--- src/rtl/eyeriss_pkg.sv ---
// Shared Eyeriss definitions: default datapath widths and the ofmap dump FSM state encoding.
package eyeriss_pkg;

  localparam int DEF_DATA_WIDTH = 16;
  localparam int DEF_ADDR_WIDTH = 12;
  localparam int DEF_M_WIDTH    = 10;
  localparam int DEF_N_WIDTH    = 3;
  localparam int DEF_E_WIDTH    = 6;

  typedef enum logic [2:0] {
    IDLE,
    CHECK,
    STREAM,
    DRAIN,
    DONE
  } dump_state_e;

endpackage

--- src/rtl/ofmap_out_fifo.sv ---
// Two-entry output FIFO for the ofmap dumper; the payload is a psum word with its image/filter tags and last flag.
module ofmap_out_fifo
  import eyeriss_pkg::*;
#(
  parameter int DATA_WIDTH = DEF_DATA_WIDTH,
  parameter int M_WIDTH    = DEF_M_WIDTH,
  parameter int N_WIDTH    = DEF_N_WIDTH
) (
  input  logic                  clk,
  input  logic                  reset_n,
  input  logic                  push_i,
  input  logic [DATA_WIDTH-1:0] push_data_i,
  input  logic [N_WIDTH-1:0]    push_img_i,
  input  logic [M_WIDTH-1:0]    push_filt_i,
  input  logic                  push_last_i,
  input  logic                  pop_i,
  output logic                  valid_o,
  output logic [DATA_WIDTH-1:0] head_data_o,
  output logic [N_WIDTH-1:0]    head_img_o,
  output logic [M_WIDTH-1:0]    head_filt_o,
  output logic                  head_last_o,
  output logic [1:0]            count_o
);

  localparam int PW = DATA_WIDTH + N_WIDTH + M_WIDTH + 1;

  logic [PW-1:0] mem_q [2];
  logic          wr_ptr_q;
  logic          rd_ptr_q;
  logic [1:0]    count_q;

  // The producer never pushes into a full FIFO, so a push never overwrites the head being held.
  always_ff @(posedge clk or negedge reset_n) begin
    if (!reset_n) begin
      for (int i = 0; i < 2; i++) mem_q[i] <= '0;
      wr_ptr_q <= 1'b0;
      rd_ptr_q <= 1'b0;
      count_q  <= 2'd0;
    end else begin
      if (push_i) begin
        mem_q[wr_ptr_q] <= {push_data_i, push_img_i, push_filt_i, push_last_i};
        wr_ptr_q        <= ~wr_ptr_q;
      end
      if (pop_i) rd_ptr_q <= ~rd_ptr_q;
      case ({push_i, pop_i})
        2'b10:   count_q <= count_q + 2'd1;
        2'b01:   count_q <= count_q - 2'd1;
        default: count_q <= count_q;
      endcase
    end
  end

  assign {head_data_o, head_img_o, head_filt_o, head_last_o} = mem_q[rd_ptr_q];
  assign valid_o = (count_q != 2'd0);
  assign count_o = count_q;

endmodule

--- src/rtl/ofmap_dumper.sv ---
// Streams a block of psums from the GLB to a ready/valid output, tagging each word with image and filter id.
// Define OFMAP_DUMPER_RELU_EN to clamp negative psums to zero on the way out.
module ofmap_dumper
  import eyeriss_pkg::*;
#(
  parameter int DATA_WIDTH = DEF_DATA_WIDTH,
  parameter int ADDR_WIDTH = DEF_ADDR_WIDTH,
  parameter int M_WIDTH    = DEF_M_WIDTH,
  parameter int N_WIDTH    = DEF_N_WIDTH,
  parameter int E_WIDTH    = DEF_E_WIDTH
) (
  input  logic                    clk,
  input  logic                    reset_n,
  input  logic                    ofmap_dump,
  output logic                    dump_done,
  input  logic [1:0][N_WIDTH-1:0] psum_ids,
  input  logic [1:0][M_WIDTH-1:0] psum_channel_ids,
  input  logic [E_WIDTH-1:0]      e,
  input  logic [E_WIDTH-1:0]      E,
  output logic                    rd_en,
  output logic [ADDR_WIDTH-1:0]   rd_addr,
  input  logic [DATA_WIDTH-1:0]   rd_data,
  output logic                    out_valid,
  input  logic                    out_ready,
  output logic [DATA_WIDTH-1:0]   out_data,
  output logic                    out_last,
  output logic [N_WIDTH-1:0]      out_image_id,
  output logic [M_WIDTH-1:0]      out_filter_id
);

  function automatic logic [DATA_WIDTH-1:0] relu(input logic [DATA_WIDTH-1:0] d);
`ifdef OFMAP_DUMPER_RELU_EN
    logic signed [DATA_WIDTH-1:0] s;
    s = d;
    return (s < 0) ? '0 : d;
`else
    return d;
`endif
  endfunction

  dump_state_e state_q, state_d;

  logic [N_WIDTH-1:0]    n0_q, n0_d, n1_q, n1_d, img_q, img_d;
  logic [M_WIDTH-1:0]    m0_q, m0_d, m1_q, m1_d, filt_q, filt_d;
  logic [E_WIDTH-1:0]    rows_q, rows_d, cols_q, cols_d;
  logic [E_WIDTH-1:0]    row_q, row_d, col_q, col_d;
  logic [ADDR_WIDTH-1:0] addr_q, addr_d;

  logic                  vld_p0;
  logic [N_WIDTH-1:0]    img_p0;
  logic [M_WIDTH-1:0]    filt_p0;
  logic                  last_p0;

  logic       pop;
  logic [1:0] fifo_count;
  logic [2:0] occ;
  logic       credit_ok;
  logic       col_end, row_end, filt_end, img_end, last_rd;

  // Occupancy counts words in the FIFO plus the read in flight, net of this cycle's pop.
  assign pop       = out_valid & out_ready;
  assign occ       = 3'(fifo_count) + 3'(vld_p0) - 3'(pop);
  assign credit_ok = (occ < 3'd2);

  assign col_end  = (col_q  == cols_q - E_WIDTH'(1));
  assign row_end  = (row_q  == rows_q - E_WIDTH'(1));
  assign filt_end = (filt_q == m1_q);
  assign img_end  = (img_q  == n1_q);
  assign last_rd  = col_end & row_end & filt_end & img_end;

  assign rd_addr = addr_q;

  always_comb begin
    state_d   = state_q;
    n0_d      = n0_q;
    n1_d      = n1_q;
    m0_d      = m0_q;
    m1_d      = m1_q;
    rows_d    = rows_q;
    cols_d    = cols_q;
    img_d     = img_q;
    filt_d    = filt_q;
    row_d     = row_q;
    col_d     = col_q;
    addr_d    = addr_q;
    rd_en     = 1'b0;
    dump_done = 1'b0;
    case (state_q)
      IDLE: begin
        if (ofmap_dump) begin
          n0_d    = psum_ids[0];
          n1_d    = psum_ids[1];
          m0_d    = psum_channel_ids[0];
          m1_d    = psum_channel_ids[1];
          rows_d  = e;
          cols_d  = E;
          img_d   = psum_ids[0];
          filt_d  = psum_channel_ids[0];
          row_d   = '0;
          col_d   = '0;
          addr_d  = '0;
          state_d = CHECK;
        end
      end
      CHECK: begin
        if ((n1_q < n0_q) || (m1_q < m0_q) || (rows_q == '0) || (cols_q == '0))
          state_d = DONE;
        else
          state_d = STREAM;
      end
      STREAM: begin
        if (credit_ok) begin
          rd_en  = 1'b1;
          addr_d = addr_q + ADDR_WIDTH'(1);
          // Column is innermost, then row, filter id, image id; each wraps by compare-to-limit.
          if (!col_end) begin
            col_d = col_q + E_WIDTH'(1);
          end else begin
            col_d = '0;
            if (!row_end) begin
              row_d = row_q + E_WIDTH'(1);
            end else begin
              row_d = '0;
              if (!filt_end) begin
                filt_d = filt_q + M_WIDTH'(1);
              end else begin
                filt_d = m0_q;
                img_d  = img_end ? n0_q : img_q + N_WIDTH'(1);
              end
            end
          end
          if (last_rd) state_d = DRAIN;
        end
      end
      DRAIN: begin
        if (pop && out_last) state_d = DONE;
      end
      DONE: begin
        dump_done = 1'b1;
        state_d   = IDLE;
      end
      default: state_d = IDLE;
    endcase
  end

  always_ff @(posedge clk or negedge reset_n) begin
    if (!reset_n) begin
      state_q <= IDLE;
      n0_q    <= '0;
      n1_q    <= '0;
      m0_q    <= '0;
      m1_q    <= '0;
      rows_q  <= '0;
      cols_q  <= '0;
      img_q   <= '0;
      filt_q  <= '0;
      row_q   <= '0;
      col_q   <= '0;
      addr_q  <= '0;
    end else begin
      state_q <= state_d;
      n0_q    <= n0_d;
      n1_q    <= n1_d;
      m0_q    <= m0_d;
      m1_q    <= m1_d;
      rows_q  <= rows_d;
      cols_q  <= cols_d;
      img_q   <= img_d;
      filt_q  <= filt_d;
      row_q   <= row_d;
      col_q   <= col_d;
      addr_q  <= addr_d;
    end
  end

  // p0: tags travel alongside the GLB read, whose data returns one cycle after rd_en.
  always_ff @(posedge clk or negedge reset_n) begin
    if (!reset_n) begin
      vld_p0  <= 1'b0;
      img_p0  <= '0;
      filt_p0 <= '0;
      last_p0 <= 1'b0;
    end else begin
      vld_p0  <= rd_en;
      img_p0  <= img_q;
      filt_p0 <= filt_q;
      last_p0 <= rd_en & last_rd;
    end
  end

  ofmap_out_fifo #(
    .DATA_WIDTH (DATA_WIDTH),
    .M_WIDTH    (M_WIDTH),
    .N_WIDTH    (N_WIDTH)
  ) u_out_fifo (
    .clk         (clk),
    .reset_n     (reset_n),
    .push_i      (vld_p0),
    .push_data_i (relu(rd_data)),
    .push_img_i  (img_p0),
    .push_filt_i (filt_p0),
    .push_last_i (last_p0),
    .pop_i       (pop),
    .valid_o     (out_valid),
    .head_data_o (out_data),
    .head_img_o  (out_image_id),
    .head_filt_o (out_filter_id),
    .head_last_o (out_last),
    .count_o     (fifo_count)
  );

endmodule

--- config.mk ---
export PLATFORM = ihp-sg13g2
export DESIGN_NAME = ofmap_dumper
export DESIGN_NICKNAME = d
export VERILOG_FILES = /design/src/rtl/eyeriss_pkg.sv /design/src/rtl/ofmap_out_fifo.sv /design/src/rtl/ofmap_dumper.sv
export SDC_FILE = /design/constraint.sdc
export NUM_CORES = 1
export LEC_CHECK = 0
export BUFFER_PORTS_ARGS = -buffer_cell sg13g2_buf_2
export CORE_AREA = 18 18 186 231
export CTS_BUF_LIST = sg13g2_buf_2 sg13g2_buf_4 sg13g2_buf_8
export CTS_CLUSTER_DIAMETER = 40
export DETAILED_ROUTE_END_ITERATION = 8
export DIE_AREA = 0 0 204 249
export MAX_ROUTING_LAYER = Metal4
export PLACE_DENSITY_LB_ADDON = 0.05
export SKIP_CTS_REPAIR_TIMING = 1
export SYNTH_ARGS = -nofsm -noshare
export SYNTH_HDL_FRONTEND = slang
export SYNTH_SLANG_ARGS = --single-unit
--- constraint.sdc ---
create_clock -name clk -period 2.6 [get_ports clk]
set_input_delay 0.26 -clock clk [delete_from_list [all_inputs] [get_ports clk]]
set_output_delay 0.26 -clock clk [all_outputs]
set_load 0.05 [all_outputs]
Yosys cells after proc, flatten, opt, wreduce, memory -nomap -nowiden. Index checks and enable logic that the tools add are counted.

Output and inout port bits: 45. Register bits: 157. Input bits: 58. Word-level logic and storage cells: 121.

Reduce and logical (&&, ||, !) cells: 17. Bitwise operators: 9. $lt $le $gt $ge: 6. Muxes and demuxes: 40. Equality and inequality tests: 17. $add $sub $neg: 11.

Operators with widths (number): $mux 30 (4); $bwmux 60 (1); $mux 10 (5); $mux 6 (6); $mux 3 (11); $demux 30 s1 (1); $mux 12 (2); $pmux 12 s2 (1); $pmux 6 s2 (2); $pmux 10 s2 (1); $ne 2x2->1 const B (7); $add 12x1->12 const B (1); $add 6x1->6 const B (2); $eq 6x6->1 (2); $logic_not 6->1 (2); $pmux 3 s4 (1); $sub 6x1->6 const B (2); $add 10x1->10 const B (1); $eq 10x10->1 (1); $lt 10x10->1 (1); $reduce_and 4->1 (2); $eq 3x2->1 const B (2); $pmux 3 s2 (1); $reduce_and 6->1 (1); 26 further kinds (40).

Longest topological paths before layout.
Depth in word-level cells: 8. Mapped depth: 11. Gate-level depth less buffers: 7.

By module. A second synthesis with hierarchy kept.

Cell total of the unflattened synthesis: 667. Area total of the unflattened synthesis: 13990.6 µm².

Modules (own cells, without submodules): ofmap_dumper (cells an instance 492, times used 1, area each 8943.0 µm², seq. area each 4556.0 µm²); ofmap_out_fifo (cells an instance 175, times used 1, area each 5047.6 µm², seq. area each 3135.3 µm²).

Worst setup path before layout. Ideal clock, no wire load.

Kind: flip-flop to flip-flop. Start: register cols_q[0]. End: register filt_q[6]. Path slack: 998 ps. Cell stages (with the launch flop): 10. Clock period less this slack: 1602 ps. Buffers on the path: 2. Arrival: 1480 ps. Data required time: 2478 ps. Setup time: 122 ps. Path through: dfrbpq_1 buf_4 or4_1 nor4_1 a221oi_1 nor4_2 a21oi_2 nor2_2 buf_8 mux2_1.

Word-level cells in the longest chain between the ends: 4.

Ends and longest elaborated chain: start: declaration (RTL line ofmap_dumper.sv:45) `logic [E_WIDTH-1:0] rows_q, rows_d, cols_q, cols_d;`; start signal: assignment (RTL line ofmap_dumper.sv:167) `cols_q <= cols_d;`; $sub 6x1->6 (RTL line ofmap_dumper.sv:65) `assign col_end = (col_q == cols_q - E_WIDTH'(1));`; $eq 6x6->1 (RTL line ofmap_dumper.sv:65); $ne 2x2->1 (no line); $reduce_and 5->1 (no line); end signal: assignment (RTL line ofmap_dumper.sv:169) `filt_q <= filt_d;`; end: declaration (RTL line ofmap_dumper.sv:44) `logic [M_WIDTH-1:0] m0_q, m0_d, m1_q, m1_d, filt_q, filt_d;`.

No other way between the ends. A chain may end at the register's enable or synchronous reset.

Worst setup path after layout.
Start: register rows_q[1]. End: register filt_q[7].

Word-level cells in the longest chain between the ends: 4.

Ends and longest elaborated chain: start: declaration (RTL line ofmap_dumper.sv:45); start signal: assignment (RTL line ofmap_dumper.sv:166) `rows_q <= rows_d;`; $sub 6x1->6 (RTL line ofmap_dumper.sv:66) `assign row_end = (row_q == rows_q - E_WIDTH'(1));`; $eq 6x6->1 (RTL line ofmap_dumper.sv:66); $ne 2x2->1 (no line); $reduce_and 5->1 (no line).

No other way between the ends.

==> results.cfg <==
[status]
status = complete, but fails checks
violations = fanout limit

[layout]
final_common_cell = dfrbpq_1
drive_gt1_frac = 0.185
n_antenna_cell = 0
final_util = 0.452
final_cell_mix = dfrbpq_1 (157), mux2_1 (142), buf_2 (104)
nets = 904
regArea_mm2 = 0.00769
multi_input_area_mm2 = 0.00565
areaGrowthSynthToFinish_pct = 15.8
nFillCells = 2083

[setup_path]
crit_family = simple AND/OR/NAND/NOR gates
crit_slowest_cell = nor4_1
critPathMostFrequentCell = nor4_1
crit_type = reg -> reg
worstSetupStartpointType = flip-flop
crit_chain = nor4_1 -> xnor2_1 -> a221oi_1 -> nor4_1 -> a21oi_2 -> nor2_2 -> buf_1 -> mux2_1
slowest_delay_ns = 0.35
critPathRequiredTime_ns = 2.78
worstPathArrival_ns = 2.23
endpoint_kind = flip-flop
path_max_fanout = 8
critPathBufInv = 1

[timing]
skew_ns = 0.00824
fin_crit_sh = 0.788
rsz0062_at_grt = no
whs_ns = 0.127
worst_pin_slew_ns = 0.434
hold_viol = 0
drv_fanout = 1
slew_headroom = 0.827
fmax_mhz = 488
final_max_slew_viol_count = 0
tns_ns = 0
fin_crit_ns = 2.05
worst_slack_ns = 0.551
setup-violations-final = 0

[global_route]
antenna_found_initial = 0
track_usage = 0.0952
overflow = 0
grt_pass1_vias = 5929
grt_pass1_wl_um = 40100
grt_start_max_net_pins = 17

[clock_tree]
insertion_delay_ns = 0.31
clockBufferDepth = 3
clockRootBuffer = buf_8
cts_tree = done
path_clk_slew_ns = 0.03
cts_made_buffers = 49
cts_max_level = 5
clock-sinks = 157

[yosys]
synth_nets = 734
ys_seq_area_frac = 0.555
ys_warn_count = 1
ys_top_cells_by_area = dfrbpq_1 (56%), mux2_1 (19%), o21ai_1 (2.8%)
synth_cell_types = 31
netlist_area_mm2 = 0.0139
yosys.area.top_type = dfrbpq_1
syn_area_per_cell_um2 = 20.5
synthCells = 676
yosysTopAreaCellShare = 0.555
synth-seq-cells = 157

[die]
coreArea_mm2 = 0.0355
row_count = 56
die_y_um = 249
initial_core_util = 0.391
nWellTaps = 0
dieWidth_um = 204
die_area_mm2 = 0.0508
pin_count = 103

[placed_design]
routabilityCongestion = 0.619
port_buffers = 102
dpl.hpwl_um = 19500
dpl_worst_slack_ns = 0.542

[routing]
avgViaCountPerCell = 6.31
firstDrtPassIters = 4
wirelength_um = 25400
drc = 0
wl_metal4_um = 256
metal2_length_um = 13700
vias = 5348
drtAntennaViolNets = 0
dr_wl_metal3_um = 11400
drt-wirelength-per-cell_um = 30.0
drt_iter0_drc = 250

[power_and_ir_drop]
p_leak_nw = 1310
total_power_w = 0.0109
power_density_mw_per_mm2 = 678
ir_drop_uv = 4960

[worst_hold_path]
hp-class = in -> reg

[job]
drv_cap = 0
-- final timing paths --
check	start	endpoint	slack [ns]	cells past startpoint
max in group asynchronous	reset_n	u_out_fifo.mem_q[16]	1.57	4
hold reg to reg	img_q[2]	img_p0[2]	0.24	0
setup reg to reg	rows_q[1]	filt_q[7]	0.55	8
min in group asynchronous	reset_n	m0_q[1]	0.34	2
setup / recovery	rows_q[1]	filt_q[7]	0.55	8
hold / removal	e[0]	rows_q[0]	0.13	3
-- stage by stage --
stage                     cell area [um2]  instances
after CTS                           16000        847
after detailed placement            14900        795
after global placement              14900        795
after global routing                16000        847
final                               16000        847
after floorplan                     13900        676
-- cell usage after synthesis (all sizes together) --
cell type,number
nand2,30
a21oi,30
nand3,15
a221oi,8
a22oi,6
nand4,7
or2,1
inv,31
dfrbpq,157
nand3b,2
xor2,21
nor4,13
xnor2,24
o21ai,43
mux2,142
nand2b,7
buf,42
and3,2
a21o,3
or3,3
nor3,13
nor2,49
and2,8
nor2b,9
or4,10
-- sequential cells by signal (all words and copies together), names as in the netlist, 2 cells and up --
register / count
row_q: 6
col_q: 6
rd_addr: 12
u_out_fifo.mem_q: 60
m0_q: 10
cols_q: 6
n1_q: 3
state_q: 3
n0_q: 3
img_q: 3
m1_q: 10
img_p0: 3
filt_p0: 10
filt_q: 10
u_out_fifo.count_o: 2
rows_q: 6
-- logic make-up (layout without fill, tap and decap cells) --
group,after synthesis,in the layout,share of synthesized area
mux,142,142,0.186
flops,157,157,0.555
buf+inv,73,244,0.0371
xor+xnor,45,45,0.0472
simple gates,169,169,0.111
compound gates,90,90,0.0640
-- routing by layer --
| metal | global-route usage | part of all wire | vias up |
|---|---|---|---|
| Metal3 | 0.110 | 0.45 | 44 |
| Metal4 | 0.00150 | 0.010 | 0 |
| Metal5 | - | 0 | - |
| Metal1 | - | - | 2824 |
| Metal2 | 0.170 | 0.54 | 2480 |
-- worst min-delay path, delay by kind of cell --
kind | cells | cell delay, ns
AOI/OAI and AO/OA | 1 | 0.04
and+or+nand+nor | 1 | 0.03
buffers and inverters | 1 | 0.06
-- layout make-up --
cell class | count | area share
Sequential cell | 157 | 0.480
Multi-Input combinational cell | 446 | 0.352
Timing Repair Buffer | 161 | 0.0846
Clock buffer | 49 | 0.0721
Inverter | 31 | 0.0105
Clock inverter | 3 | 0.00102
-- power by group --
part / internal (W) / switching (W)
clock: 0.00138 / 0.000722
combinational: 0.00161 / 0.00182
sequential: 0.00474 / 0.000591
No activity file was read; power rests on OpenSTA's default activity.
